Note: the PDK is modified. The flow below ran on IHP SG13G2 with a modified .lib file, in which the cells' delays, pin capacitances and power were randomly rescaled. The results are therefore not those of the original IHP SG13G2. The other PDK files (.lef, .gds, wire RC) are unchanged.

$ cat src/rtl/alu_exec_pkg.sv
// Shared types and constants for the E-stage ALU and its M-stage pipeline register.
package alu_exec_pkg;

  localparam int DATA_W  = 32;
  localparam int REG_W   = 5;
  localparam int MUL_LAT = 5;
  localparam int CNT_W   = $clog2(MUL_LAT);

  typedef enum logic [2:0] {
    OP_AND = 3'b000,
    OP_OR  = 3'b001,
    OP_ADD = 3'b010,
    OP_MUL = 3'b011,
    OP_XOR = 3'b100,
    OP_SLL = 3'b101,
    OP_SUB = 3'b110,
    OP_SLT = 3'b111
  } aluOp_t;

  typedef logic [DATA_W-1:0] word_t;

  typedef struct packed {
    word_t             aluOut;
    logic              zero;
    word_t             branchTarget;
    word_t             writeData;
    word_t             pc;
    logic [REG_W-1:0]  writeReg;
  } mStage_t;

endpackage

$ cat src/rtl/alu_exec_if.sv
// E-stage inputs and M-stage outputs of alu_exec, bundled as one interface.
interface alu_exec_if;
  import alu_exec_pkg::*;

  logic             en;
  logic             flush;
  word_t            src_a;
  word_t            src_b;
  logic [2:0]       alu_ctrl;
  word_t            pc_e;
  word_t            imm_e;
  word_t            write_data_e;
  logic [REG_W-1:0] write_reg_e;

  logic             busy;
  word_t            alu_out_m;
  word_t            branch_target_m;
  word_t            write_data_m;
  word_t            pc_m;
  logic             zero_m;
  logic [REG_W-1:0] write_reg_m;

  modport master (
    output en, flush, src_a, src_b, alu_ctrl, pc_e, imm_e, write_data_e, write_reg_e,
    input  busy, alu_out_m, branch_target_m, write_data_m, pc_m, zero_m, write_reg_m
  );

  modport slave (
    input  en, flush, src_a, src_b, alu_ctrl, pc_e, imm_e, write_data_e, write_reg_e,
    output busy, alu_out_m, branch_target_m, write_data_m, pc_m, zero_m, write_reg_m
  );

endinterface

$ cat src/rtl/alu_exec_alu.sv
// ALU datapath plus multi-cycle MUL sequencer.
// MUL is implemented only when ALU_EXEC_MUL_EN is defined; otherwise op 011 returns 0.
module alu_exec_alu
  import alu_exec_pkg::*;
(
`ifdef ALU_EXEC_MUL_EN
  input  logic   clk,
  input  logic   reset,
  input  logic   en,
`endif
  input  word_t  srcA,
  input  word_t  srcB,
  input  aluOp_t aluCtrl,
  output word_t  result,
  output logic   busy
);

  word_t mulResult;

`ifdef ALU_EXEC_MUL_EN
  logic [CNT_W-1:0] cnt;
  logic             done;
  logic             mulOp;
  logic             mulLast;
  logic             advance;

  assign mulOp     = (aluCtrl == OP_MUL);
  assign mulLast   = (cnt == CNT_W'(MUL_LAT - 1));
  assign busy      = mulOp && !done && !mulLast;
  assign advance   = en && !busy;
  assign mulResult = srcA * srcB;

  // The counter runs regardless of en; done parks a finished MUL until the stage advances.
  // NOTE: sequential state uses non-blocking assignments so every flop samples pre-edge values.
  always_ff @(posedge clk or posedge reset) begin
    if (reset) begin
      cnt  <= '0;
      done <= 1'b0;
    end else if (advance) begin
      cnt  <= '0;
      done <= 1'b0;
    end else if (mulOp && !done) begin
      if (mulLast) begin
        done <= 1'b1;
        cnt  <= '0;
      end else begin
        cnt <= cnt + CNT_W'(1);
      end
    end else if (!mulOp) begin
      cnt <= '0;
    end
  end
`else
  assign busy      = 1'b0;
  assign mulResult = '0;
`endif

  // NOTE: result gets a default first so no path through the case can infer a latch.
  always_comb begin
    result = '0;
    case (aluCtrl)
      OP_AND: result = srcA & srcB;
      OP_OR:  result = srcA | srcB;
      OP_ADD: result = srcA + srcB;
      OP_MUL: result = mulResult;
      OP_XOR: result = srcA ^ srcB;
      OP_SLL: result = srcA << srcB[4:0];
      OP_SUB: result = srcA - srcB;
      OP_SLT: result = {{(DATA_W-1){1'b0}}, ($signed(srcA) < $signed(srcB))};
    endcase
  end

endmodule

$ cat src/rtl/alu_exec.sv
// Execute stage: ALU, branch-target adder and E->M pipeline register.
// Optional multi-cycle MUL enabled with ALU_EXEC_MUL_EN.
module alu_exec
  import alu_exec_pkg::*;
(
  input logic       clk,
  input logic       reset,
  alu_exec_if.slave bus
);

  word_t   aluResult;
  logic    busy;
  logic    advance;
  mStage_t mReg;
  mStage_t mNext;

  alu_exec_alu uAlu (
`ifdef ALU_EXEC_MUL_EN
    .clk     (clk),
    .reset   (reset),
    .en      (bus.en),
`endif
    .srcA    (bus.src_a),
    .srcB    (bus.src_b),
    .aluCtrl (aluOp_t'(bus.alu_ctrl)),
    .result  (aluResult),
    .busy    (busy)
  );

  assign advance = bus.en && !busy;

  // A flush loads an all-zero bubble, which also targets x0.
  always_comb begin
    mNext = '0;
    if (!bus.flush) begin
      mNext = '{
        aluOut:       aluResult,
        zero:         (aluResult == '0),
        branchTarget: bus.pc_e + bus.imm_e,
        writeData:    bus.write_data_e,
        pc:           bus.pc_e,
        writeReg:     bus.write_reg_e
      };
    end
  end

  always_ff @(posedge clk or posedge reset) begin
    if (reset) begin
      mReg <= '0;
    end else if (advance) begin
      mReg <= mNext;
    end
  end

  assign bus.busy            = busy;
  assign bus.alu_out_m       = mReg.aluOut;
  assign bus.zero_m          = mReg.zero;
  assign bus.branch_target_m = mReg.branchTarget;
  assign bus.write_data_m    = mReg.writeData;
  assign bus.pc_m            = mReg.pc;
  assign bus.write_reg_m     = mReg.writeReg;

endmodule

$ cat src/flat_wrapper.sv
// flat-port wrapper written by rule: the top's interface ports become plain ports
module alu_exec_flat import alu_exec_pkg::*;
  (clk, reset, bus_en, bus_flush, bus_src_a, bus_src_b, bus_alu_ctrl, bus_pc_e, bus_imm_e, bus_write_data_e, bus_write_reg_e, bus_busy, bus_alu_out_m, bus_branch_target_m, bus_write_data_m, bus_pc_m, bus_zero_m, bus_write_reg_m);
  alu_exec_if bus_i ();
  input logic clk;
  input logic reset;
  input wire logic [$bits(bus_i.en)-1:0] bus_en;
  input wire logic [$bits(bus_i.flush)-1:0] bus_flush;
  input wire logic [$bits(bus_i.src_a)-1:0] bus_src_a;
  input wire logic [$bits(bus_i.src_b)-1:0] bus_src_b;
  input wire logic [$bits(bus_i.alu_ctrl)-1:0] bus_alu_ctrl;
  input wire logic [$bits(bus_i.pc_e)-1:0] bus_pc_e;
  input wire logic [$bits(bus_i.imm_e)-1:0] bus_imm_e;
  input wire logic [$bits(bus_i.write_data_e)-1:0] bus_write_data_e;
  input wire logic [$bits(bus_i.write_reg_e)-1:0] bus_write_reg_e;
  output wire logic [$bits(bus_i.busy)-1:0] bus_busy;
  output wire logic [$bits(bus_i.alu_out_m)-1:0] bus_alu_out_m;
  output wire logic [$bits(bus_i.branch_target_m)-1:0] bus_branch_target_m;
  output wire logic [$bits(bus_i.write_data_m)-1:0] bus_write_data_m;
  output wire logic [$bits(bus_i.pc_m)-1:0] bus_pc_m;
  output wire logic [$bits(bus_i.zero_m)-1:0] bus_zero_m;
  output wire logic [$bits(bus_i.write_reg_m)-1:0] bus_write_reg_m;
  assign bus_i.en = bus_en;
  assign bus_i.flush = bus_flush;
  assign bus_i.src_a = bus_src_a;
  assign bus_i.src_b = bus_src_b;
  assign bus_i.alu_ctrl = bus_alu_ctrl;
  assign bus_i.pc_e = bus_pc_e;
  assign bus_i.imm_e = bus_imm_e;
  assign bus_i.write_data_e = bus_write_data_e;
  assign bus_i.write_reg_e = bus_write_reg_e;
  assign bus_busy = bus_i.busy;
  assign bus_alu_out_m = bus_i.alu_out_m;
  assign bus_branch_target_m = bus_i.branch_target_m;
  assign bus_write_data_m = bus_i.write_data_m;
  assign bus_pc_m = bus_i.pc_m;
  assign bus_zero_m = bus_i.zero_m;
  assign bus_write_reg_m = bus_i.write_reg_m;
  alu_exec u_core (.clk(clk), .reset(reset), .bus(bus_i));
endmodule
$ cat config.mk
export PLATFORM = ihp-sg13g2
export DESIGN_NAME = alu_exec_flat
export DESIGN_NICKNAME = d
export VERILOG_FILES = /design/src/rtl/alu_exec_pkg.sv /design/src/rtl/alu_exec_if.sv /design/src/rtl/alu_exec_alu.sv /design/src/rtl/alu_exec.sv /design/src/flat_wrapper.sv
export SDC_FILE = /design/constraint.sdc
export NUM_CORES = 1
export LEC_CHECK = 0
export ABC_AREA = 1
export BUFFER_PORTS_ARGS = -buffer_cell sg13g2_buf_2
export CORE_MARGIN = 20
export CORE_UTILIZATION = 40
export CTS_CLUSTER_DIAMETER = 80
export DETAILED_ROUTE_END_ITERATION = 12
export GPL_TIMING_DRIVEN = 1
export LIB_FILES = /design/modified/sg13g2_stdcell_typ_1p20V_25C.lib
export PLACE_DENSITY = 0.57
export RECOVER_POWER = 100
export SYNTH_ARGS = -nofsm -noshare
export SYNTH_HDL_FRONTEND = slang
export SYNTH_SLANG_ARGS = --single-unit
$ cat constraint.sdc
create_clock -name clk -period 13.6 [get_ports clk]
set_input_delay 0.68 -clock clk [delete_from_list [all_inputs] [get_ports clk]]
set_output_delay 0.68 -clock clk [all_outputs]
set_load 0.005 [all_outputs]
$ cat ihp-sg13g2_excerpts/config.mk
# Some lines of ihp-sg13g2/config.mk
# The design's config.mk overrides what is set with ?=.
export DONT_USE_CELLS += \
sg13g2_lgcp_1 \
sg13g2_sighold \
sg13g2_slgcp_1 \
sg13g2_dfrbp_2
export IO_PLACER_V ?= Metal2
export IO_PLACER_H ?= Metal3
export MIN_ROUTING_LAYER    ?= Metal2
export MAX_ROUTING_LAYER    ?= Metal5
$ cat ihp-sg13g2_excerpts/tech.lef
# Some lines of ihp-sg13g2/lef/sg13g2_tech.lef
LAYER Metal1
  TYPE ROUTING ;
  DIRECTION HORIZONTAL ;
  PITCH 0.42 ;
  WIDTH 0.16 ;
END Metal1
LAYER Metal2
  TYPE ROUTING ;
  DIRECTION VERTICAL ;
  PITCH 0.48 ;
  WIDTH 0.20 ;
END Metal2
LAYER Metal3
  TYPE ROUTING ;
  DIRECTION HORIZONTAL ;
  PITCH 0.42 ;
  WIDTH 0.20 ;
END Metal3
LAYER Metal4
  TYPE ROUTING ;
  DIRECTION VERTICAL ;
  PITCH 0.48 ;
  WIDTH 0.20 ;
END Metal4
LAYER Metal5
  TYPE ROUTING ;
  DIRECTION HORIZONTAL ;
  PITCH 0.42 ;
  WIDTH 0.20 ;
END Metal5
# Some lines of ihp-sg13g2/lef/sg13g2_stdcell.lef
SITE CoreSite
  CLASS CORE ;
  SIZE 0.48 BY 3.78 ;
END CoreSite
$ cat ihp-sg13g2_excerpts/setRC.tcl
# Some lines of ihp-sg13g2/setRC.tcl
# kohm/um and pF/um, for estimates until the routed wires are extracted.
set_layer_rc -layer Metal2 -resistance 2.53519E-03 -capacitance 1.69121E-04
set_layer_rc -layer Metal3 -resistance 1.54329E-03 -capacitance 1.82832E-04
set_layer_rc -layer Metal4 -resistance 6.31424E-04 -capacitance 1.66454E-04
set_layer_rc -layer Metal5 -resistance 6.84051E-04 -capacitance 8.57431E-05
set_wire_rc -signal -resistance 2.07259E-03 -capacitance 1.73072E-04
set_wire_rc -clock -resistance 2.48603E-03 -capacitance 1.44812E-04
$ cat ihp-sg13g2_excerpts/modified/cells.lib
/* modified .lib: these are not the original PDK's values */
/* Excerpt of the modified library that the flow read. Cells: for some kinds of gate, the type with
   the most instances after synthesis of run 1. Some cells of the worst setup path after layout of
   run 1 are included. Some of that path's arcs have their delay table, with only the index points
   near the path's slews and loads. The other tables are samples, cut to their first index points.
   Everything else is left out. */
/* /design/modified/sg13g2_stdcell_typ_1p20V_25C.lib (modified) */
library (sg13g2_stdcell_typ_1p20V_25C) {
  delay_model : table_lookup;
  capacitive_load_unit (1,pf);
  leakage_power_unit : "1pW";
  time_unit : "1ns";
  voltage_unit : "1V";
  nom_voltage : 1.2;
  lu_table_template (TIMING_DELAY_7x7ds1) {
    variable_1 : input_net_transition;
    variable_2 : total_output_net_capacitance;
  }
  power_lut_template (passive_POWER_7x1ds1) {
    variable_1 : input_transition_time;
  }
  cell (sg13g2_a21oi_1) {
    area : 9.072;
    pin (Y) {
      direction : "output";
      function : "!((A1*A2)+B1)";
      timing () {
        related_pin : "A1";
        timing_sense : negative_unate;
        timing_type : combinational;
        cell_fall (TIMING_DELAY_7x7ds1) {
          index_1 ("0.0186, 0.0966");
          index_2 ("0.001, 0.0234");
          values ( \
            "0.0398821, 0.13562", \
            "0.0693189, 0.17805" \
          );
        }
      }
    }
    pin (A1) {
      direction : "input";
      capacitance : 0.0029235;
      rise_capacitance : 0.00289634;
      fall_capacitance : 0.00295066;
    }
    pin (A2) {
      direction : "input";
      capacitance : 0.00295801;
      rise_capacitance : 0.00300295;
      fall_capacitance : 0.00291307;
    }
    pin (B1) {
      direction : "input";
      capacitance : 0.00279194;
      rise_capacitance : 0.00286034;
      fall_capacitance : 0.00272356;
    }
  }
  cell (sg13g2_buf_1) {
    area : 7.2576;
    pin (X) {
      direction : "output";
      function : "A";
      timing () {
        related_pin : "A";
        timing_sense : positive_unate;
        timing_type : combinational;
        cell_rise (TIMING_DELAY_7x7ds1) {
          index_1 ("0.0186, 0.0966, 0.174, 0.3294, 0.6408");
          index_2 ("0.001, 0.0234, 0.039, 0.0648, 0.108");
          values ( \
            "0.0730603, 0.169513, 0.23357, 0.339304, 0.515924", \
            "0.121972, 0.219365, 0.283526, 0.389094, 0.565985", \
            "0.152568, 0.251045, 0.315084, 0.42083, 0.597484", \
            "0.195375, 0.297975, 0.361893, 0.467162, 0.643609", \
            "0.252922, 0.366042, 0.429412, 0.534546, 0.710338" \
          );
        }
      }
    }
    pin (A) {
      direction : "input";
      capacitance : 0.0024671;
      rise_capacitance : 0.00249908;
      fall_capacitance : 0.00243511;
    }
  }
  cell (sg13g2_dfrbpq_1) {
    area : 48.9888;
    cell_leakage_power : 520.726;
    pin (Q) {
      direction : "output";
      function : "IQ";
      timing () {
        related_pin : "CLK";
        timing_sense : non_unate;
        timing_type : rising_edge;
        cell_rise (TIMING_DELAY_7x7ds1) {
          index_1 ("0.0186, 0.0966, 0.174");
          index_2 ("0.001, 0.0234");
          values ( \
            "0.261041, 0.369999", \
            "0.323785, 0.433702", \
            "0.366652, 0.476367" \
          );
        }
      }
    }
    pin (CLK) {
      direction : "input";
      capacitance : 0.00282507;
      rise_capacitance : 0.00302874;
      fall_capacitance : 0.00258746;
      internal_power () {
        rise_power (passive_POWER_7x1ds1) {
          index_1 ("0.0186, 0.0966, 0.174");
          values ( \
            "0.00905838, 0.00874161, 0.00876326" \
          );
        }
      }
    }
    pin (D) {
      direction : "input";
      capacitance : 0.00144801;
      rise_capacitance : 0.00143772;
      fall_capacitance : 0.00145831;
    }
    pin (RESET_B) {
      direction : "input";
      capacitance : 0.00518839;
      rise_capacitance : 0.00519852;
      fall_capacitance : 0.00517995;
    }
    ff (IQ,IQN) {
      clear : "RESET_B'";
      clocked_on : "CLK";
      next_state : "D";
    }
  }
  cell (sg13g2_inv_1) {
    area : 5.4432;
    cell_leakage_power : 52.9227;
    pin (Y) {
      direction : "output";
      function : "!(A)";
      timing () {
        related_pin : "A";
        timing_sense : negative_unate;
        timing_type : combinational;
        cell_rise (TIMING_DELAY_7x7ds1) {
          index_1 ("0.0186, 0.0966, 0.174");
          index_2 ("0.001, 0.0234");
          values ( \
            "0.0376334, 0.155361", \
            "0.0728951, 0.233104", \
            "0.0905105, 0.294685" \
          );
        }
      }
    }
    pin (A) {
      direction : "input";
      capacitance : 0.0026954;
      rise_capacitance : 0.00274405;
      fall_capacitance : 0.00264677;
    }
  }
  cell (sg13g2_nand2_1) {
    area : 7.2576;
    cell_leakage_power : 57.6844;
    pin (Y) {
      direction : "output";
      function : "!(A*B)";
    }
    pin (A) {
      direction : "input";
      capacitance : 0.00317452;
      rise_capacitance : 0.0032204;
      fall_capacitance : 0.00312864;
    }
    pin (B) {
      direction : "input";
      capacitance : 0.00327593;
      rise_capacitance : 0.00340563;
      fall_capacitance : 0.00314622;
    }
  }
  cell (sg13g2_nand2_2) {
    area : 10.8864;
    pin (Y) {
      direction : "output";
      function : "!(A*B)";
      timing () {
        related_pin : "A";
        timing_sense : negative_unate;
        timing_type : combinational;
        cell_rise (TIMING_DELAY_7x7ds1) {
          index_1 ("0.0186, 0.0966, 0.174");
          index_2 ("0.001, 0.0468");
          values ( \
            "0.0200359, 0.0849592", \
            "0.0381925, 0.126765", \
            "0.0469653, 0.159704" \
          );
        }
      }
    }
    pin (A) {
      direction : "input";
      capacitance : 0.00615078;
      rise_capacitance : 0.00625264;
      fall_capacitance : 0.00604893;
    }
    pin (B) {
      direction : "input";
      capacitance : 0.00628444;
      rise_capacitance : 0.00654754;
      fall_capacitance : 0.00602135;
    }
  }
  cell (sg13g2_o21ai_1) {
    area : 9.072;
    cell_leakage_power : 65.8528;
    pin (Y) {
      direction : "output";
      function : "!((A1+A2)*B1)";
      timing () {
        related_pin : "A1";
        timing_sense : negative_unate;
        timing_type : combinational;
        cell_rise (TIMING_DELAY_7x7ds1) {
          index_1 ("0.0186, 0.0966");
          index_2 ("0.001, 0.0234");
          values ( \
            "0.0795414, 0.266116", \
            "0.113464, 0.304678" \
          );
        }
      }
    }
    pin (A1) {
      direction : "input";
      capacitance : 0.00316926;
      rise_capacitance : 0.00325633;
      fall_capacitance : 0.00308218;
    }
    pin (A2) {
      direction : "input";
      capacitance : 0.00314016;
      rise_capacitance : 0.00331589;
      fall_capacitance : 0.00296444;
    }
    pin (B1) {
      direction : "input";
      capacitance : 0.00301705;
      rise_capacitance : 0.00310164;
      fall_capacitance : 0.00293246;
    }
  }
}
(results with the modified .lib)
# Word-level counts from Yosys, hierarchy flattened
# Cells that the tools add are included.
[op_classes]
n_bitwise = 3
muxes = 2
addsub = 3
magnitude_cmp = 1
eq_ne = 7
reduce_logical = 2
shift = 1
[op_table]
columns = ["operator", "count"]
rows = [
  ["32-bit one-hot mux with 8 select lines", 1],
  ["134-bit two-way mux", 1],
  ["32-bit adder", 2],
  ["32-bit AND", 1],
  ["32-bit zero test", 1],
  ["32-bit < comparator", 1],
  ["32-bit OR", 1],
  ["32-bit by 5-bit left shift with 32-bit output", 1],
  ["32-bit subtractor", 1],
  ["32-bit bitwise XOR", 1],
  ["3-bit equality test (second input constant)", 4],
  ["3-bit by 2-bit equality test with 1-bit output (second input constant)", 2],
  ["3-bit by 1-bit equality test with 1-bit output (second input constant)", 1],
  ["3-bit zero test", 1],
]
[totals]
inputBits = 172
word_cells = 25
out_inout_bits = 135
regBits = 134

# Longest topological paths before layout
# Gate-level depths: netlist of run 1.
[depth]
word_depth = 4
depth_mapped = 54
ltp_nobuf = 53

# By module
# A second synthesis of run 1 with hierarchy kept.
[hier_totals]
cells_unflattened = 1846
area_unflattened_um2 = 20848.6
[by_module_without_submodules]
columns = ["mod", "seq_area_each_um2", "cells_per_inst", "area_each_um2", "instances"]
rows = [
  ["alu_exec", 6564.5, 850, 12328.8, 1],
  ["alu_exec_alu", 0.0, 996, 8519.7, 1],
]

# Least setup slack after synthesis of run 1
# OpenSTA, ideal clock, no wires.
[synth_path]
path_kind = "input to register"
startpoint = "input port bus_src_b[0]"
endpoint = "register u_core.mReg, in the netlist u_core.bus.zero_m"
setup_time_ns = 0.199
stages = 33
t_required_ns = 13.401
n_path_buf = 2
slack_ns = 9.719
t_arrival_ns = 3.682
path_cell_list = "buf_16 > inv_8 > buf_4 > a21oi_1 > inv_1 > nand2_1 > o21ai_1 > inv_1 > a21oi_1 > and2_2 > a221oi_1 > nand2_1 > a21oi_1 > nand2_1 > nor2_1 > nand3_1 > nor2_1 > nand2_1 > nor2_1 > nand4_1 > nor3_1 > nand3_1 > nor2_1 > nand3_1 > nand2b_1 > nor2_1 > nand3_1 > nand2b_1 > nor2_1 > nand3_1 > nor2_2 > nand4_1 > nand2_2"
[synth_via]
elab_chain_len = 4
elab_cells_between_ends = 10
cone_classes = "2 x add/sub; 1 x order compare; 1 x shift; 2 x mux; 3 x bitwise; 1 x reduce/logical"
[synth_lines]
columns = ["item", "line_no", "text"]
rows = [
  ["from (decl)", "flat_wrapper.sv:10", "input wire logic [$bits(bus_i.src_b)-1:0] bus_src_b;"],
  ["32-bit subtractor, or another cell as far along", "alu_exec_alu.sv:68", "OP_SUB: result = srcA - srcB;"],
  ["32-bit one-hot mux with 8 select lines *", "alu_exec_alu.sv:61", "case (aluCtrl)"],
  ["32-bit zero test *", "alu_exec.sv:38", "zero: (aluResult == '0),"],
  ["134-bit two-way mux *", "alu_exec.sv:35", "if (!bus.flush) begin"],
  ["to (signal assigned)", "alu_exec.sv:51", "mReg <= mNext;"],
  ["to (decl)", "alu_exec.sv:14", "mStage_t mReg;"],
]
# Every way passes the cells marked *; elsewhere a longest branch is shown, timed or not.
# A chain may end at the register's enable or synchronous reset.

# Worst setup path after layout of run 1
[layout_path]
startpoint = "input port bus_src_b[0]"
endpoint = "register u_core.mReg, in the netlist u_core.bus.alu_out_m[31]"
[layout_via]
elab_chain_len = 3
elab_cells_between_ends = 5
cone_classes = "2 x add/sub; 1 x shift; 2 x mux"
[layout_lines]
columns = ["item", "line_no"]
rows = [
  ["32-bit subtractor, or another cell as far along", "alu_exec_alu.sv:68"],
  ["32-bit one-hot mux with 8 select lines *", "alu_exec_alu.sv:61"],
  ["134-bit two-way mux *", "alu_exec.sv:35"],
]
# Marked as above.

# Use of the excerpt's cells after synthesis of run 1
[synth_cells_by_type]
columns = ["cell", "count", "area_um2"]
rows = [
  ["nand2_1", 484, 3512.7],
  ["inv_1", 265, 1442.4],
  ["o21ai_1", 259, 2349.6],
  ["dfrbpq_1", 134, 6564.5],
  ["a21oi_1", 111, 1007.0],
  ["nand2_2", 107, 1164.8],
  ["buf_1", 47, 341.1],
  ["other types (30)", 475, 5304.9],
  ["total", 1882, 21687.1],
]

# Cell delays on the worst setup path of the routed design of run 1
# Extracted parasitics: loads include the wires, and delays are computed at the effective capacitance, not at the whole load.
[layout_launch]
path_kind = "input to register"
port_arrival_ns = 0.6800
[layout_arcs]
columns = ["cell", "pins", "edges", "input_wire_delay_ns", "input_transition_ns", "fanout", "output_load_pF", "arc_delay_ns", "out_arrival_ns"]
rows = [
  ["buf_1", "A -> X", "rise -> rise", 0.0000, 0.0001, 7, 0.0545, 0.2838, 0.9638],
  ["buf_1", "A -> X", "rise -> rise", 0.0006, 0.3330, 8, 0.0510, 0.4113, 1.3757],
  ["buf_1", "A -> X", "rise -> rise", 0.0005, 0.3133, 5, 0.0192, 0.2738, 1.6500],
  ["buf_1", "A -> X", "rise -> rise", 0.0001, 0.1318, 7, 0.0332, 0.2740, 1.9241],
  ["nand2b_2", "B -> Y", "rise -> fall", 0.0003, 0.2076, 4, 0.0158, 0.1113, 2.0357],
  ["[... 44 more ...]", "-", "-", "-", "-", "-", "-", "-", "-"],
  ["nand2_2", "A -> Y", "fall -> rise", 0.0001, 0.0762, 2, 0.0089, 0.0476, 5.2575],
  ["nand3_1", "A -> Y", "rise -> fall", 0.0001, 0.0420, 2, 0.0103, 0.1072, 5.3648],
  ["nand2_1", "B -> Y", "fall -> rise", 0.0001, 0.1082, 1, 0.0100, 0.0864, 5.4513],
  ["a21oi_1", "A1 -> Y", "rise -> fall", 0.0001, 0.0654, 2, 0.0234, 0.1605, 5.6119],
  ["o21ai_1", "A2 -> Y", "fall -> rise", 0.0008, 0.1954, 1, 0.0046, 0.1692, 5.7819],
]
[layout_path_end]
t_arrival_ns = 5.7820
t_required_ns = 13.9434
slack_ns = 8.1614

(results with the modified .lib)
==> flow_summary.html, run 1 <==
<table>
<tr><th>Metric</th><th>Value</th></tr>
<tr><th colspan="2">Floorplan</th></tr>
<tr><td>Tap cells</td><td>0</td></tr>
<tr><td>Vertical extent of the die</td><td>273 um</td></tr>
<tr><td>Number of top-level pins</td><td>307</td></tr>
<tr><td>Number of placement rows</td><td>60</td></tr>
<tr><td>Horizontal extent of the die</td><td>around 270 um</td></tr>
<tr><td>Floorplan Core Area</td><td>52,700 um2</td></tr>
<tr><td>Full die area</td><td>roughly 74,000 um2</td></tr>
<tr><td>Starting density of the core</td><td>41.2%</td></tr>
<tr><th colspan="2">Flow run</th></tr>
<tr><td>Max-Cap Viols</td><td>0</td></tr>
<tr><th colspan="2">Clocking</th></tr>
<tr><td>Clock tree from TritonCTS</td><td>built</td></tr>
<tr><td>Post-CTS Resized</td><td>0</td></tr>
<tr><td>Clock buffers created by TritonCTS</td><td>between 40 and 50</td></tr>
<tr><td>H-tree depth</td><td>5</td></tr>
<tr><td>Clock latency reported for the late side of the worst-skew pair</td><td>0.59 ns</td></tr>
<tr><td>Number of clock sinks</td><td>about 130</td></tr>
<tr><td>Post-CTS clock slew at the launch and capture registers of the worst setup and hold paths</td><td>roughly 0.050 ns</td></tr>
<tr><td>Root Driver</td><td>sg13g2_buf_8</td></tr>
<tr><td>Max clock buf depth</td><td>3</td></tr>
<tr><td>Number of buffers added to fix hold violations after cts</td><td>0</td></tr>
<tr><td>Post-CTS setup buffer count</td><td>0</td></tr>
<tr><th colspan="2">Worst setup path</th></tr>
<tr><td>Cell type with the highest occurrence count on the critical path</td><td>sg13g2_nand2_1</td></tr>
<tr><td>Largest driver fanout on the critical path</td><td>8</td></tr>
<tr><td>Critical path data required time</td><td>between 10 and 15 ns</td></tr>
<tr><td>Reg2Reg Setup Slack</td><td>~13 ns</td></tr>
<tr><td>Largest stage delay on the critical path</td><td>~0.41 ns</td></tr>
<tr><td>Data arrival time of the critical path</td><td>about 5.8 ns</td></tr>
<tr><td>Slowest stage cell, crit path</td><td>sg13g2_buf_1</td></tr>
<tr><td>Critical path class</td><td>in2reg</td></tr>
<tr><td>Crit path capture type</td><td>flop</td></tr>
<tr><td>Crit path launch type</td><td>primary input</td></tr>
<tr><th colspan="2">Drt</th></tr>
<tr><td>Remaining antenna violation count after routing</td><td>0</td></tr>
<tr><td>Metal4 Wirelength</td><td>between 2 and 2.5 mm</td></tr>
<tr><td>Residual DRC</td><td>0</td></tr>
<tr><td>Detail Route Metal3 WL</td><td>30.9 mm</td></tr>
<tr><td>Number of vias in the routed layout</td><td>about 13,000</td></tr>
<tr><td>Detailed-route vias per instance</td><td>between 5 and 6</td></tr>
<tr><td>Post-DR wirelength/cell</td><td>between 20 and 30 um</td></tr>
<tr><td>Length of the first detailed-routing pass in iterations</td><td>4</td></tr>
<tr><td>Metal2 Wirelength</td><td>29.9 mm</td></tr>
<tr><td>Detailed-route wire length</td><td>around 63 mm</td></tr>
<tr><td>Iteration-0 DRC count of the detailed router</td><td>between 700 and 800</td></tr>
<tr><th colspan="2">Power</th></tr>
<tr><td>Worst supply voltage drop on vdd</td><td>roughly 450 uV</td></tr>
<tr><td>Overall Power</td><td>around 1.1 mW</td></tr>
<tr><td>Internal power summed over all cells</td><td>758 uW</td></tr>
<tr><td>Leakage</td><td>~1100 nW</td></tr>
<tr><td>Pwr per Cell Area</td><td>~43 nW/um2</td></tr>
<tr><td>Fraction of power spent switching nets</td><td>29.8%</td></tr>
<tr><td>Combinational Power Share</td><td>20.0%</td></tr>
<tr><td>Clock network power share</td><td>around a third</td></tr>
<tr><td>Net switching power</td><td>322 uW</td></tr>
<tr><td>Share of power burned in registers</td><td>about 45%</td></tr>
<tr><th colspan="2">Cells and area</th></tr>
<tr><td>Highest-count cells in the layout ignoring fill and taps</td><td>sg13g2_nand2_1, sg13g2_inv_1, sg13g2_o21ai_1, sg13g2_buf_1, sg13g2_buf_2</td></tr>
<tr><td>Layout cell share with drive strength beyond 1</td><td>15.9%</td></tr>
<tr><td>Layout fillers</td><td>3,487</td></tr>
<tr><td>Number of diodes added for antenna fixing</td><td>0</td></tr>
<tr><td>Fraction of the core area covered by cells at the end of the flow</td><td>a little under half</td></tr>
<tr><td>Final Net Count</td><td>between 2,000 and 2,500</td></tr>
<tr><td>Count of non-filler cells in the finished layout</td><td>roughly 2,300</td></tr>
<tr><td>Syn-to-layout area delta</td><td>16.0%</td></tr>
<tr><td>Most frequent standard cell in the layout excluding fill and tap cells</td><td>sg13g2_nand2_1</td></tr>
<tr><th colspan="2">Global route</th></tr>
<tr><td>Total congestion overflow after global routing</td><td>0</td></tr>
<tr><td>Via count of the first global-routing pass</td><td>13,500</td></tr>
<tr><td>Antenna violations before repair</td><td>0</td></tr>
<tr><td>Wire length of the first global-routing pass</td><td>between 90 and 100 mm</td></tr>
<tr><td>Maximum number of pins on one net before global-route repair</td><td>17</td></tr>
<tr><td>All-layer global routing usage</td><td>10.9%</td></tr>
<tr><th colspan="2">Synth</th></tr>
<tr><td>Sequential fraction of the synthesis area</td><td>between 30% and 40%</td></tr>
<tr><td>Mapped Area</td><td>around 22,000 um2</td></tr>
<tr><td>Synthesized netlist cell count</td><td>1,882</td></tr>
<tr><td>Number of warnings issued by yosys</td><td>1</td></tr>
<tr><td>Main synth FF type</td><td>sg13g2_dfrbpq_1</td></tr>
<tr><td>Synthesized flop and latch total</td><td>134</td></tr>
<tr><td>Syn Nets</td><td>2,054</td></tr>
<tr><td>Syn Area/Cell</td><td>11.5 um2</td></tr>
<tr><td>Count of different cell masters after synthesis</td><td>37</td></tr>
<tr><th colspan="2">Timing</th></tr>
<tr><td>Final cycle utilization of the critical path</td><td>40.0%</td></tr>
<tr><td>Clk_skew</td><td>0 ns</td></tr>
<tr><td>Total count of max-transition violations in the final report</td><td>0</td></tr>
<tr><td>FMAX</td><td>roughly 0.18 GHz</td></tr>
<tr><td>Fin. Hold Viols</td><td>0</td></tr>
<tr><td>Max-slew headroom at the worst pin</td><td>around four fifths</td></tr>
<tr><td>Pin slew with the least headroom to its limit</td><td>just over 0.5 ns</td></tr>
<tr><td>Setup repair after global routing missed its margin</td><td>no</td></tr>
<tr><td>Final critical delay including setup and external delays</td><td>about 5.4 ns</td></tr>
<tr><td>Number of max-fanout violations in the final report</td><td>1</td></tr>
<tr><td>Setup TNS</td><td>0 ns</td></tr>
<tr><td>Count of final setup violators</td><td>0</td></tr>
<tr><th colspan="2">Placed design</th></tr>
<tr><td>GPL Wtd Cong</td><td>0.579</td></tr>
<tr><td>HPWL reported at the end of detailed placement</td><td>around 53 mm</td></tr>
<tr><td>Number of buffers inserted by port buffering</td><td>305</td></tr>
<tr><td>Placed insts</td><td>roughly 2,200</td></tr>
<tr><th colspan="2">Status</th></tr>
<tr><td>Outcome</td><td>finished, violations left</td></tr>
<tr><td>Failing checks</td><td>fanout limit</td></tr>
<tr><th colspan="2">Min path</th></tr>
<tr><td>Hold WC Path Type</td><td>in2reg</td></tr>
</table>
-- metal layers --
metal	vias to the layer above	part of all wire, %	global-route usage (%)
Metal1	6873	-	-
Metal2	6147	47	25.0
Metal4	8	3.7	0.0232
Metal5	-	0.074	0
Metal3	361	49	19.1
-- Yosys cell counts (11+ instances only) --
| library cell | n | area (um2) |
|---|---|---|
| sg13g2_a21oi_1 | 111 | 1010 |
| sg13g2_a21oi_2 | 11 | 160 |
| sg13g2_a221oi_1 | 16 | 232 |
| sg13g2_buf_1 | 47 | 341 |
| sg13g2_buf_8 | 17 | 401 |
| sg13g2_dfrbpq_1 | 134 | 6560 |
| sg13g2_inv_1 | 265 | 1440 |
| sg13g2_inv_2 | 20 | 145 |
| sg13g2_nand2_1 | 484 | 3510 |
| sg13g2_nand2_2 | 107 | 1160 |
| sg13g2_nand2b_1 | 82 | 744 |
| sg13g2_nand2b_2 | 15 | 218 |
| sg13g2_nand3_1 | 144 | 1310 |
| sg13g2_nand4_1 | 13 | 142 |
| sg13g2_nor2_1 | 56 | 406 |
| sg13g2_o21ai_1 | 259 | 2350 |
-- final cells by class --
type                            instances  area (um2)  share of cell area [%]
Sequential cell                       134        6560                    26.1
Timing Repair Buffer                  426        3420                    13.6
Clock buffer                           55        1560                    6.20
Multi-Input combinational cell       1362       11900                    47.2
Tie cell                                1        7.26                  0.0289
Inverter                              295        1720                    6.83
-- registers in the layout (all words and copies together), names as in the netlist --
signal,flops
u_core.bus.alu_out_m,32
u_core.bus.branch_target_m,32
u_core.bus.pc_m,32
u_core.bus.write_data_m,32
u_core.bus.write_reg_m,5
u_core.bus.zero_m,1
-- final timing paths --
kind / startpoint / to / cells past startpoint
worst min-delay path: bus_write_data_e[24] / u_core.bus.write_data_m[24] / 3
min in group asynchronous: reset / u_core.bus.alu_out_m[19] / 2
worst max register to register: u_core.bus.alu_out_m[3] / u_core.bus.alu_out_m[3] / 2
worst max-delay path: bus_src_b[0] / u_core.bus.alu_out_m[31] / 54
max in group asynchronous: reset / u_core.bus.write_data_m[23] / 7
worst min register to register: u_core.bus.alu_out_m[19] / u_core.bus.alu_out_m[19] / 2
-- metrics by stage --
stage	setup slack, ns	hold slack, ns	area (um2)
final	8.16	0.351	25200
after global routing	7.71	0.274	25200
after CTS	8.72	0.295	25500
after detailed placement	8.05	0.436	24000
after global placement	8.12	0.432	24000
after floorplan	7.87	0.425	21700
-- kinds of logic (layout without fill, tap and decap cells) --
family | count (synthesis) | count (layout) | synth area share (%)
muxes | 6 | 6 | 0.502
DFF | 134 | 134 | 30.3
buffers and inverters | 385 | 776 | 14.2
other | 1 | 1 | 0.0335
AOI/OAI and AO/OA | 417 | 417 | 18.4
and+or+nand+nor | 929 | 929 | 36.0
xor gates and xnor gates | 10 | 10 | 0.669
-- power by group through the flow --
stage | registers, mW | logic (mW) | clock network, mW
6_report | 0.483 | 0.217 | 0.381
5_1_grt | 0.486 | 0.244 | 0.405
4_1_cts | 0.484 | 0.224 | 0.384
3_5_place_dp | 0.489 | 0.223 | 0
3_3_place_gp | 0.488 | 0.221 | 0
2_1_floorplan | 0.493 | 0.141 | 0
-- critical path, delay by kind of cell --
family | cells | cell delay [ns]
AO/OA/AOI/OAI | 3 | 0.51
AND/OR/NAND/NOR | 47 | 3.34
buffers and inverters | 4 | 1.23
Power figures use the tool's default switching activity.
==> run 2: changes to the inputs <==
==> constraint.sdc (replaced) <==
create_clock -name clk -period 5.6 [get_ports clk]
set_input_delay 0.28 -clock clk [delete_from_list [all_inputs] [get_ports clk]]
set_output_delay 0.28 -clock clk [all_outputs]
set_load 0.005 [all_outputs]
(results with the modified .lib)
==> run 2 against run 1 <==
Against the previous run:
- global-route usage up 0.19 points
- non-clock buffer count rose by 63
- clock skew unchanged
- highest routed layer unchanged
- combinational power grew to 2.5 times the previous value
- the run still ends with fanout limit unresolved
- largest cell class unchanged
- power up 140%
- sequential power rose by 140%
==> flow_summary.html, run 2 (same netlist as run 1, synthesis figures left out) <==
<table>
<tr><th>Metric</th><th>Value</th></tr>
<tr><th colspan="2">Drt</th></tr>
<tr><td>Detailed-route vias per instance</td><td>5.85 (was 5.89)</td></tr>
<tr><td>Iteration-0 DRC count of the detailed router</td><td>754 (was 723)</td></tr>
<tr><td>Number of vias in the routed layout</td><td>13,700 (was 13,400)</td></tr>
<tr><td>Remaining antenna violation count after routing</td><td>0 (unchanged)</td></tr>
<tr><td>Detailed-route wire length</td><td>64.3 mm (was 63.2 mm)</td></tr>
<tr><td>Post-DR wirelength/cell</td><td>27.5 um (was 27.8 um)</td></tr>
<tr><td>Residual DRC</td><td>0 (unchanged)</td></tr>
<tr><td>Length of the first detailed-routing pass in iterations</td><td>5 (was 4)</td></tr>
<tr><th colspan="2">Power</th></tr>
<tr><td>Net switching power</td><td>779 uW (was 322 uW)</td></tr>
<tr><td>Overall Power</td><td>2.64 mW (was 1.08 mW)</td></tr>
<tr><td>Fraction of power spent switching nets</td><td>29.6% (was 29.8%)</td></tr>
<tr><td>Pwr per Cell Area</td><td>101 nW/um2 (was 43.0 nW/um2)</td></tr>
<tr><td>Combinational Power Share</td><td>20.8% (was 20.0%)</td></tr>
<tr><td>Worst supply voltage drop on vdd</td><td>1970 uV (was 454 uV)</td></tr>
<tr><td>Share of power burned in registers</td><td>44.6% (was 44.7%)</td></tr>
<tr><td>Clock network power share</td><td>34.7% (was 35.3%)</td></tr>
<tr><td>Leakage</td><td>1070 nW (was 1080 nW)</td></tr>
<tr><td>Internal power summed over all cells</td><td>1.86 mW (was 758 uW)</td></tr>
<tr><th colspan="2">Global route</th></tr>
<tr><td>Wire length of the first global-routing pass</td><td>95.4 mm (was 93.8 mm)</td></tr>
<tr><td>Maximum number of pins on one net before global-route repair</td><td>17 (unchanged)</td></tr>
<tr><td>Total congestion overflow after global routing</td><td>0 (unchanged)</td></tr>
<tr><td>Via count of the first global-routing pass</td><td>13,800 (was 13,500)</td></tr>
<tr><td>All-layer global routing usage</td><td>11.1% (was 10.9%)</td></tr>
<tr><td>Antenna violations before repair</td><td>0 (unchanged)</td></tr>
<tr><th colspan="2">Timing</th></tr>
<tr><td>Final critical-path setup slack</td><td>1.19 ns (was 8.16 ns)</td></tr>
<tr><td>Total count of max-transition violations in the final report</td><td>0 (unchanged)</td></tr>
<tr><td>Clk_skew</td><td>0 ns (unchanged)</td></tr>
<tr><td>Fin. Hold Viols</td><td>0 (unchanged)</td></tr>
<tr><td>Pin slew with the least headroom to its limit</td><td>0.958 ns (was 0.507 ns)</td></tr>
<tr><td>Max-slew headroom at the worst pin</td><td>61.8% (was 79.8%)</td></tr>
<tr><td>Setup repair after global routing missed its margin</td><td>no (unchanged)</td></tr>
<tr><td>Setup TNS</td><td>0 ns (unchanged)</td></tr>
<tr><td>Count of final setup violators</td><td>0 (unchanged)</td></tr>
<tr><td>Number of max-fanout violations in the final report</td><td>1 (unchanged)</td></tr>
<tr><td>FMAX</td><td>roughly 0.23 GHz</td></tr>
<tr><td>Final critical delay including setup and external delays</td><td>~4.4 ns</td></tr>
<tr><td>Final cycle utilization of the critical path</td><td>78.7%</td></tr>
<tr><th colspan="2">Placed design</th></tr>
<tr><td>GPL Wtd Cong</td><td>0.585 (was 0.579)</td></tr>
<tr><td>Placed insts</td><td>2,215 (was 2,218)</td></tr>
<tr><td>Number of buffers inserted by port buffering</td><td>305 (unchanged)</td></tr>
<tr><td>Setup Slack @ Placement</td><td>1.06 ns (was 8.05 ns)</td></tr>
<tr><td>HPWL reported at the end of detailed placement</td><td>53.5 mm (was 53.1 mm)</td></tr>
<tr><th colspan="2">Worst setup path</th></tr>
<tr><td>Critical path class</td><td>in2reg (unchanged)</td></tr>
<tr><td>Reg2Reg Setup Slack</td><td>4.80 ns (was 12.78 ns)</td></tr>
<tr><td>Slowest stage cell, crit path</td><td>sg13g2_buf_1 (unchanged)</td></tr>
<tr><td>Critical path data required time</td><td>6.01 ns (was 13.94 ns)</td></tr>
<tr><td>Largest driver fanout on the critical path</td><td>5 (was 8)</td></tr>
<tr><td>Crit path capture type</td><td>flop (unchanged)</td></tr>
<tr><td>Data arrival time of the critical path</td><td>4.82 ns (was 5.78 ns)</td></tr>
<tr><td>Crit path launch type</td><td>primary input (unchanged)</td></tr>
<tr><td>Cell type with the highest occurrence count on the critical path</td><td>sg13g2_nand2_1 (unchanged)</td></tr>
<tr><td>Largest stage delay on the critical path</td><td>0.27 ns (was 0.41 ns)</td></tr>
<tr><th colspan="2">Cells and area</th></tr>
<tr><td>Layout cell share with drive strength beyond 1</td><td>15.5% (was 15.9%)</td></tr>
<tr><td>Count of non-filler cells in the finished layout</td><td>2,336 (was 2,273)</td></tr>
<tr><td>Number of diodes added for antenna fixing</td><td>0 (unchanged)</td></tr>
<tr><td>Most frequent standard cell in the layout excluding fill and tap cells</td><td>sg13g2_nand2_1 (unchanged)</td></tr>
<tr><td>Syn-to-layout area delta</td><td>20.9% (was 16.0%)</td></tr>
<tr><td>Final Net Count</td><td>2,504 (was 2,441)</td></tr>
<tr><td>Highest-count cells in the layout ignoring fill and taps</td><td>sg13g2_nand2_1, sg13g2_inv_1, sg13g2_o21ai_1, sg13g2_buf_1, sg13g2_buf_2 (unchanged)</td></tr>
<tr><th colspan="2">Floorplan</th></tr>
<tr><td>Full die area</td><td>74,400 um2 (unchanged)</td></tr>
<tr><td>Floorplan Core Area</td><td>52,700 um2 (unchanged)</td></tr>
<tr><td>Horizontal extent of the die</td><td>273 um (unchanged)</td></tr>
<tr><td>Starting density of the core</td><td>41.2% (unchanged)</td></tr>
<tr><td>Number of top-level pins</td><td>307 (unchanged)</td></tr>
<tr><td>Number of placement rows</td><td>60 (unchanged)</td></tr>
<tr><td>Tap cells</td><td>0 (unchanged)</td></tr>
<tr><td>Vertical extent of the die</td><td>273 um (unchanged)</td></tr>
<tr><th colspan="2">Clocking</th></tr>
<tr><td>Clock tree from TritonCTS</td><td>built (unchanged)</td></tr>
<tr><td>Clock buffers created by TritonCTS</td><td>49 (unchanged)</td></tr>
<tr><td>Post-CTS Resized</td><td>0 (unchanged)</td></tr>
<tr><td>Max clock buf depth</td><td>3 (unchanged)</td></tr>
<tr><td>Clock latency reported for the late side of the worst-skew pair</td><td>0.59 ns (about the same)</td></tr>
<tr><td>Post-CTS setup buffer count</td><td>0 (unchanged)</td></tr>
<tr><td>Post-CTS clock slew at the launch and capture registers of the worst setup and hold paths</td><td>0.04 ns (was 0.05 ns)</td></tr>
<tr><td>H-tree depth</td><td>5 (unchanged)</td></tr>
<tr><td>Number of clock sinks</td><td>134 (unchanged)</td></tr>
<tr><td>Number of buffers added to fix hold violations after cts</td><td>65 (was 0)</td></tr>
<tr><td>Root Driver</td><td>sg13g2_buf_8 (unchanged)</td></tr>
<tr><th colspan="2">Status</th></tr>
<tr><td>Failing checks</td><td>fanout limit (unchanged)</td></tr>
<tr><td>Outcome</td><td>finished, violations left (unchanged)</td></tr>
<tr><th colspan="2">Min path</th></tr>
<tr><td>Hold WC Path Type</td><td>in2reg (unchanged)</td></tr>
<tr><th colspan="2">Flow run</th></tr>
<tr><td>Max-Cap Viols</td><td>0 (unchanged)</td></tr>
</table>
run 2: cell types whose count changed in the layout (fill, tap and decap cells not counted), moves of 6 or more:
cell | previous run | this run
sg13g2_buf_1 | 243 | 249
sg13g2_buf_2 | 189 | 180
sg13g2_nand2_1 | 514 | 502
sg13g2_dlygate4sd3_1 | 0 | 66
sg13g2_nand2_2 | 77 | 89
run 2: critical path: cells and delay by family:
family                 cells  cell delay, ns
and+or+nand+nor           30            3.01
buffers and inverters      3            0.61
AOI/OAI and AO/OA          5            0.90
run 2: power groups by stage:
stage / clock network, mW / registers (mW) / logic, mW
6_report: 0.913 / 1.17 / 0.548
5_1_grt: 0.981 / 1.18 / 0.616
4_1_cts: 0.931 / 1.18 / 0.562
3_5_place_dp: 0 / 1.19 / 0.541
3_3_place_gp: 0 / 1.19 / 0.538
2_1_floorplan: 0 / 1.20 / 0.343
run 2: stage by stage:
step	utilization [%]	cell area, um2	hold slack [ns]
global route	49.8	26200	0.0115
CTS	50.5	26600	0.00499
detailed placement	45.5	24000	0.435
global placement	45.5	24000	0.431
floorplan	-	21700	0.425
finish	49.8	26200	0.0216
run 2: worst paths after layout:
path,from,to,cells past startpoint
max reg2reg,u_core.bus.alu_out_m[2],u_core.bus.alu_out_m[2],2
max,bus_src_b[0],u_core.bus.zero_m,38
min in group asynchronous,reset,u_core.bus.branch_target_m[1],2
min reg2reg,u_core.bus.pc_m[12],u_core.bus.pc_m[12],2
min,bus_pc_e[25],u_core.bus.pc_m[25],3
max in group asynchronous,reset,u_core.bus.write_data_m[20],6
run 2: final cells by class:
cell class,count,area (um2)
clock buffers,55,1560
repair buffers,489,4460
tie cells,1,7.26
flip-flops and latches,134,6560
multi-input cells,1362,11900
fillers,3384,26500
inverters,295,1710
run 2: layer usage:
metal   GRT usage, %  vias to the layer above  wire, um
Metal1             -                     7008         -
Metal2          25.6                     6284     30500
Metal3          19.2                      371     31000
Metal4        0.0581                        2      2770
Metal5             0                        -        17
==> run 3: changes to the inputs <==
--- a/config.mk
+++ b/config.mk
@@ -5,7 +5,7 @@
 export SDC_FILE = /design/constraint.sdc
 export NUM_CORES = 1
 export LEC_CHECK = 0
-export ABC_AREA = 1
+export ABC_AREA = 0
 export BUFFER_PORTS_ARGS = -buffer_cell sg13g2_buf_2
 export CORE_MARGIN = 20
 export CORE_UTILIZATION = 40
@@ -13,7 +13,7 @@
 export DETAILED_ROUTE_END_ITERATION = 12
 export GPL_TIMING_DRIVEN = 1
 export LIB_FILES = /design/modified/sg13g2_stdcell_typ_1p20V_25C.lib
-export PLACE_DENSITY = 0.57
+export PLACE_DENSITY = 0.59
 export RECOVER_POWER = 100
 export SYNTH_ARGS = -nofsm -noshare
 export SYNTH_HDL_FRONTEND = slang
==> constraint.sdc (replaced) <==
create_clock -name clk -period 3.8 [get_ports clk]
set_input_delay 0.19 -clock clk [delete_from_list [all_inputs] [get_ports clk]]
set_output_delay 0.19 -clock clk [all_outputs]
set_load 0.005 [all_outputs]
(results with the modified .lib)
==> run 3 against run 2 <==
Against the previous run:
- the flow still finishes with violations (fanout limit)
- power increased by 56%
- critical path depth decreased by 20
- hold slack improved by 0.011 ns
- flip-flop and latch count unchanged
- combinational power increased by 90%
- via count increased by 12%
- core utilization increased by 3.9 points
- design area increased by 15%
- largest cell class unchanged
==> flow_summary.html, run 3 <==
<table>
<tr><th>Metric</th><th>Value</th></tr>
<tr><th colspan="2">Status</th></tr>
<tr><td>Outcome</td><td>finished, violations left (unchanged)</td></tr>
<tr><td>Failing checks</td><td>fanout limit (unchanged)</td></tr>
<tr><th colspan="2">Synth</th></tr>
<tr><td>Top cell types by occurrence after synthesis</td><td>sg13g2_o21ai_1, sg13g2_buf_1, sg13g2_nand2_1, sg13g2_a21oi_1, sg13g2_inv_1 (was sg13g2_nand2_1, sg13g2_inv_1, sg13g2_o21ai_1, sg13g2_nand3_1, sg13g2_dfrbpq_1)</td></tr>
<tr><td>Sequential fraction of the synthesis area</td><td>28.6% (was 30.3%)</td></tr>
<tr><td>Synthesized-area fraction occupied by ao, oa, aoi and oai cells</td><td>26.2% (was 18.4%)</td></tr>
<tr><td>Synthesized flop and latch total</td><td>134 (unchanged)</td></tr>
<tr><td>Most repeated cell in the gate-level netlist after synthesis</td><td>sg13g2_o21ai_1 (was sg13g2_nand2_1)</td></tr>
<tr><td>Top cell type's share of synthesized area</td><td>28.6% (was 30.3%)</td></tr>
<tr><td>Cell types with the largest area share after synthesis</td><td>sg13g2_dfrbpq_1, sg13g2_o21ai_1, sg13g2_a21oi_1 (was sg13g2_dfrbpq_1, sg13g2_nand2_1, sg13g2_o21ai_1)</td></tr>
<tr><td>Synthesized netlist cell count</td><td>1,843 (was 1,882)</td></tr>
<tr><td>Number of warnings issued by yosys</td><td>1 (unchanged)</td></tr>
<tr><td>Area share of xor/xnor cells in the synthesized design</td><td>6.83% (was 0.669%)</td></tr>
<tr><td>Mapped Area</td><td>23,000 um2 (was 21,700 um2)</td></tr>
<tr><td>Syn Area/Cell</td><td>12.5 um2 (was 11.5 um2)</td></tr>
<tr><td>Syn Nets</td><td>2,015 (was 2,054)</td></tr>
<tr><td>Largest family of logic cells by synthesized area</td><td>compound AO/OA/AOI/OAI gates (was simple AND/OR/NAND/NOR gates)</td></tr>
<tr><td>Count of different cell masters after synthesis</td><td>36 (was 37)</td></tr>
<tr><td>Cell accounting for the most synthesized area</td><td>sg13g2_dfrbpq_1 (unchanged)</td></tr>
<tr><td>Portion of netlist area occupied by mux cells</td><td>5.79% (was 0.502%)</td></tr>
<tr><td>Main synth FF type</td><td>sg13g2_dfrbpq_1 (unchanged)</td></tr>
<tr><td>Basic-gate share of the synthesized area counting and, or, nand and nor cells</td><td>21.7% (was 36.0%)</td></tr>
<tr><th colspan="2">Clocking</th></tr>
<tr><td>Max clock buf depth</td><td>3 (unchanged)</td></tr>
<tr><td>H-tree depth</td><td>5 (unchanged)</td></tr>
<tr><td>Root Driver</td><td>sg13g2_buf_8 (unchanged)</td></tr>
<tr><td>Clock tree from TritonCTS</td><td>built (unchanged)</td></tr>
<tr><td>Post-CTS clock slew at the launch and capture registers of the worst setup and hold paths</td><td>0.04 ns (about the same)</td></tr>
<tr><td>Clock buffers created by TritonCTS</td><td>49 (unchanged)</td></tr>
<tr><td>Clock latency reported for the late side of the worst-skew pair</td><td>0.59 ns (about the same)</td></tr>
<tr><td>Number of clock sinks</td><td>134 (unchanged)</td></tr>
<tr><th colspan="2">Global route</th></tr>
<tr><td>Wire length of the first global-routing pass</td><td>104 mm (was 95.4 mm)</td></tr>
<tr><td>Antenna violations before repair</td><td>0 (unchanged)</td></tr>
<tr><td>Maximum number of pins on one net before global-route repair</td><td>17 (unchanged)</td></tr>
<tr><td>Via count of the first global-routing pass</td><td>14,900 (was 13,800)</td></tr>
<tr><td>All-layer global routing usage</td><td>11.4% (was 11.1%)</td></tr>
<tr><td>Total congestion overflow after global routing</td><td>0 (unchanged)</td></tr>
<tr><th colspan="2">Power</th></tr>
<tr><td>Worst supply voltage drop on vdd</td><td>13,500 uV (was 1970 uV)</td></tr>
<tr><td>Combinational Power Share</td><td>25.2% (was 20.8%)</td></tr>
<tr><td>Pwr per Cell Area</td><td>137 nW/um2 (was 101 nW/um2)</td></tr>
<tr><td>Clock network power share</td><td>32.4% (was 34.7%)</td></tr>
<tr><td>Net switching power</td><td>1.25 mW (was 779 uW)</td></tr>
<tr><td>Fraction of power spent switching nets</td><td>30.4% (was 29.6%)</td></tr>
<tr><td>Leakage</td><td>1080 nW (was 1070 nW)</td></tr>
<tr><td>Internal power summed over all cells</td><td>2.86 mW (was 1.86 mW)</td></tr>
<tr><td>Share of power burned in registers</td><td>42.4% (was 44.6%)</td></tr>
<tr><th colspan="2">Placed design</th></tr>
<tr><td>HPWL reported at the end of detailed placement</td><td>58.8 mm (was 53.5 mm)</td></tr>
<tr><td>GPL Wtd Cong</td><td>0.517 (was 0.585)</td></tr>
<tr><td>Number of buffers inserted by port buffering</td><td>305 (unchanged)</td></tr>
<tr><td>Post-placement cell area</td><td>27,400 um2 (was 24,000 um2)</td></tr>
<tr><th colspan="2">Cells and area</th></tr>
<tr><td>Highest-count cells in the layout ignoring fill and taps</td><td>sg13g2_buf_1, sg13g2_o21ai_1, sg13g2_buf_2, sg13g2_nand2_1, sg13g2_a21oi_1 (was sg13g2_nand2_1, sg13g2_inv_1, sg13g2_o21ai_1, sg13g2_buf_1, sg13g2_buf_2)</td></tr>
<tr><td>Syn-to-layout area delta</td><td>30.9% (was 20.9%)</td></tr>
<tr><td>Most frequent standard cell in the layout excluding fill and tap cells</td><td>sg13g2_buf_1 (was sg13g2_nand2_1)</td></tr>
<tr><td>Layout cell share with drive strength beyond 1</td><td>11.4% (was 15.5%)</td></tr>
<tr><td>Number of diodes added for antenna fixing</td><td>0 (unchanged)</td></tr>
<tr><td>Final Net Count</td><td>2,673 (was 2,504)</td></tr>
<tr><td>Combined area of the multi-input logic cells</td><td>14,000 um2 (was 11,900 um2)</td></tr>
<tr><td>Summed area of non-filler cells in the final layout</td><td>30,100 um2 (was 26,200 um2)</td></tr>
<tr><td>Layout fillers</td><td>3,369 (was 3,384)</td></tr>
<tr><td>Register area</td><td>6560 um2 (unchanged)</td></tr>
<tr><th colspan="2">Min path</th></tr>
<tr><td>Hold Path Stages</td><td>3 (unchanged)</td></tr>
<tr><td>Hold WC Path Type</td><td>in2reg (unchanged)</td></tr>
<tr><th colspan="2">Drt</th></tr>
<tr><td>Metal2 Wirelength</td><td>35.1 mm (was 30.5 mm)</td></tr>
<tr><td>Length of the first detailed-routing pass in iterations</td><td>5 (unchanged)</td></tr>
<tr><td>Number of vias in the routed layout</td><td>15,300 (was 13,700)</td></tr>
<tr><td>Detailed-route vias per instance</td><td>6.11 (was 5.85)</td></tr>
<tr><td>Remaining antenna violation count after routing</td><td>0 (unchanged)</td></tr>
<tr><td>Iteration-0 DRC count of the detailed router</td><td>939 (was 754)</td></tr>
<tr><td>Metal4 Wirelength</td><td>3.47 mm (was 2.77 mm)</td></tr>
<tr><td>Detailed-route wire length</td><td>70.5 mm (was 64.3 mm)</td></tr>
<tr><td>Residual DRC</td><td>0 (unchanged)</td></tr>
<tr><td>Detail Route Metal3 WL</td><td>31.9 mm (was 31.0 mm)</td></tr>
<tr><td>Post-DR wirelength/cell</td><td>28.1 um (was 27.5 um)</td></tr>
<tr><th colspan="2">Floorplan</th></tr>
<tr><td>Starting density of the core</td><td>41.0% (was 41.2%)</td></tr>
<tr><td>Number of top-level pins</td><td>307 (unchanged)</td></tr>
<tr><td>Vertical extent of the die</td><td>280 um (was 273 um)</td></tr>
<tr><td>Full die area</td><td>78,200 um2 (was 74,400 um2)</td></tr>
<tr><td>Tap cells</td><td>0 (unchanged)</td></tr>
<tr><td>Floorplan Core Area</td><td>56,000 um2 (was 52,700 um2)</td></tr>
<tr><td>Horizontal extent of the die</td><td>280 um (was 273 um)</td></tr>
<tr><td>Number of placement rows</td><td>62 (was 60)</td></tr>
<tr><th colspan="2">Worst setup path</th></tr>
<tr><td>Reg2Reg Setup Slack</td><td>2.98 ns (was 4.80 ns)</td></tr>
<tr><td>Timing endpoint of the critical path</td><td>u_core.bus.zero_m (unchanged)</td></tr>
<tr><td>Count of cells along the worst register-to-register path</td><td>2 (unchanged)</td></tr>
<tr><td>Start point of the critical path</td><td>bus_src_a[5] (was bus_src_b[0])</td></tr>
<tr><td>Destination of the worst register-to-register timing path</td><td>u_core.bus.alu_out_m[14] (was u_core.bus.alu_out_m[2])</td></tr>
<tr><td>Critical path data required time</td><td>4.17 ns (was 6.01 ns)</td></tr>
<tr><td>Critical path class</td><td>in2reg (unchanged)</td></tr>
<tr><td>Crit path launch type</td><td>primary input (unchanged)</td></tr>
<tr><td>Critical register-to-register path startpoint</td><td>u_core.bus.alu_out_m[14] (was u_core.bus.alu_out_m[2])</td></tr>
<tr><td>Crit path capture type</td><td>flop (unchanged)</td></tr>
<tr><td>Data arrival time of the critical path</td><td>4.12 ns (was 4.82 ns)</td></tr>
<tr><td>Largest driver fanout on the critical path</td><td>5 (unchanged)</td></tr>
<tr><th colspan="2">Timing</th></tr>
<tr><td>Number of max-fanout violations in the final report</td><td>1 (unchanged)</td></tr>
<tr><td>FMAX</td><td>between 0.2 and 0.3 GHz</td></tr>
<tr><td>Count of final setup violators</td><td>0 (unchanged)</td></tr>
<tr><td>Total count of max-transition violations in the final report</td><td>0 (unchanged)</td></tr>
<tr><td>Max-slew headroom at the worst pin</td><td>79.8% (was 61.8%)</td></tr>
<tr><td>Pin slew with the least headroom to its limit</td><td>0.508 ns (was 0.958 ns)</td></tr>
<tr><td>Final critical delay including setup and external delays</td><td>3.75 ns</td></tr>
<tr><td>Fin. Hold Viols</td><td>0 (unchanged)</td></tr>
<tr><td>Final Hold Slack</td><td>0.0327 ns (was 0.0216 ns)</td></tr>
<tr><td>Setup repair after global routing missed its margin</td><td>yes (was no)</td></tr>
<tr><td>Clk_skew</td><td>0 ns (unchanged)</td></tr>
<tr><td>Final cycle utilization of the critical path</td><td>between 90% and 100%</td></tr>
<tr><th colspan="2">Flow run</th></tr>
<tr><td>Max-Cap Viols</td><td>0 (unchanged)</td></tr>
</table>
run 3: cell types whose count changed in the layout (fill, tap and decap cells not counted), moves of 87 or more:
cell | before | now
sg13g2_buf_1 | 249 | 547
sg13g2_inv_1 | 269 | 145
sg13g2_nand2_1 | 502 | 165
sg13g2_a22oi_1 | 10 | 97
sg13g2_nand2_2 | 89 | 1
sg13g2_nand3_1 | 144 | 34
run 3: worst min-delay path by stage:
| stage | startpoint | end | slack (ns) |
|---|---|---|---|
| 2_1_floorplan | bus_pc_e[10] | u_core.bus.pc_m[10] | 0.36 |
| 3_3_place_gp | u_core.bus.branch_target_m[26] | u_core.bus.branch_target_m[26] | 0.43 |
| 3_5_place_dp | u_core.bus.branch_target_m[2] | u_core.bus.branch_target_m[2] | 0.44 |
| 4_1_cts | bus_imm_e[1] | u_core.bus.branch_target_m[2] | 0.02 |
| 5_1_grt | bus_imm_e[1] | u_core.bus.branch_target_m[2] | 0.03 |
| 6_report | bus_flush | u_core.bus.alu_out_m[23] | 0.03 |
run 3: routing by layer:
layer	track usage [%]	up-vias	share of wire, %
Metal1	-	7746	-
Metal2	27.5	7087	50
Metal3	18.5	455	45
Metal4	0.485	6	4.9
Metal5	0	-	0.061
run 3: area by class of cell:
type,instances,area share (%)
Timing Repair Buffer,821,23.7
Multi-Input combinational cell,1349,46.6
Clock buffer,55,5.19
Inverter,145,2.63
Tie cell,1,0.0242
Sequential cell,134,21.8
run 3: critical path, cell delays in order:
cell             delay [ns]
sg13g2_buf_16          0.07
sg13g2_nor2_2          0.05
sg13g2_or4_1           0.37
sg13g2_nor4_2          0.25
sg13g2_a221oi_1        0.23
sg13g2_nor4_2          0.37
sg13g2_nor4_2          0.20
sg13g2_a221oi_1        0.28
sg13g2_a21o_2          0.24
sg13g2_a221oi_1        0.09
sg13g2_o21ai_1         0.27
sg13g2_a21oi_1         0.13
sg13g2_a221oi_1        0.32
sg13g2_nor4_2          0.16
sg13g2_nor4_2          0.33
sg13g2_mux2_1          0.30
sg13g2_nand4_1         0.13
sg13g2_o21ai_1         0.12
run 3: power groups by stage:
stage / combinational [mW] / sequential [mW] / clock, mW
after floorplan: 0.588 / 1.76 / 0
after global routing: 1.16 / 1.75 / 1.41
final: 1.04 / 1.74 / 1.33
after CTS: 1.03 / 1.74 / 1.34
after global placement: 0.987 / 1.76 / 0
after detailed placement: 1.00 / 1.76 / 0
run 3: what timing repair did:
item | in CTS | in global routing
endpoints found under the hold margin | 71 | 0
resized for setup | 0 | 17
endpoints found under the setup margin | 0 | 9
hold buffers | 69 | 0
setup buffers | 0 | 7
run 3: logic make-up after synthesis:
| family | after synthesis |
|---|---|
| muxes | 71 |
| buffers and inverters | 359 |
| xor gates and xnor gates | 108 |
| and+or+nand+nor | 580 |
| DFF | 134 |
| AOI/OAI and AO/OA | 590 |
| other | 1 |
run 3: per-stage QoR:
step	instances	setup slack, ns	power, mW	setup TNS (ns)	utilization (%)
floorplan	1843	-0.0841	2.35	-0.119	-
global placement	2374	-0.448	2.74	-1.90	48.8
detailed placement	2374	-0.590	2.76	-3.11	48.8
CTS	2498	0.0356	4.12	0	53.6
global route	2505	-0.143	4.32	-0.271	53.6
finish	2505	0.0499	4.11	0	53.6
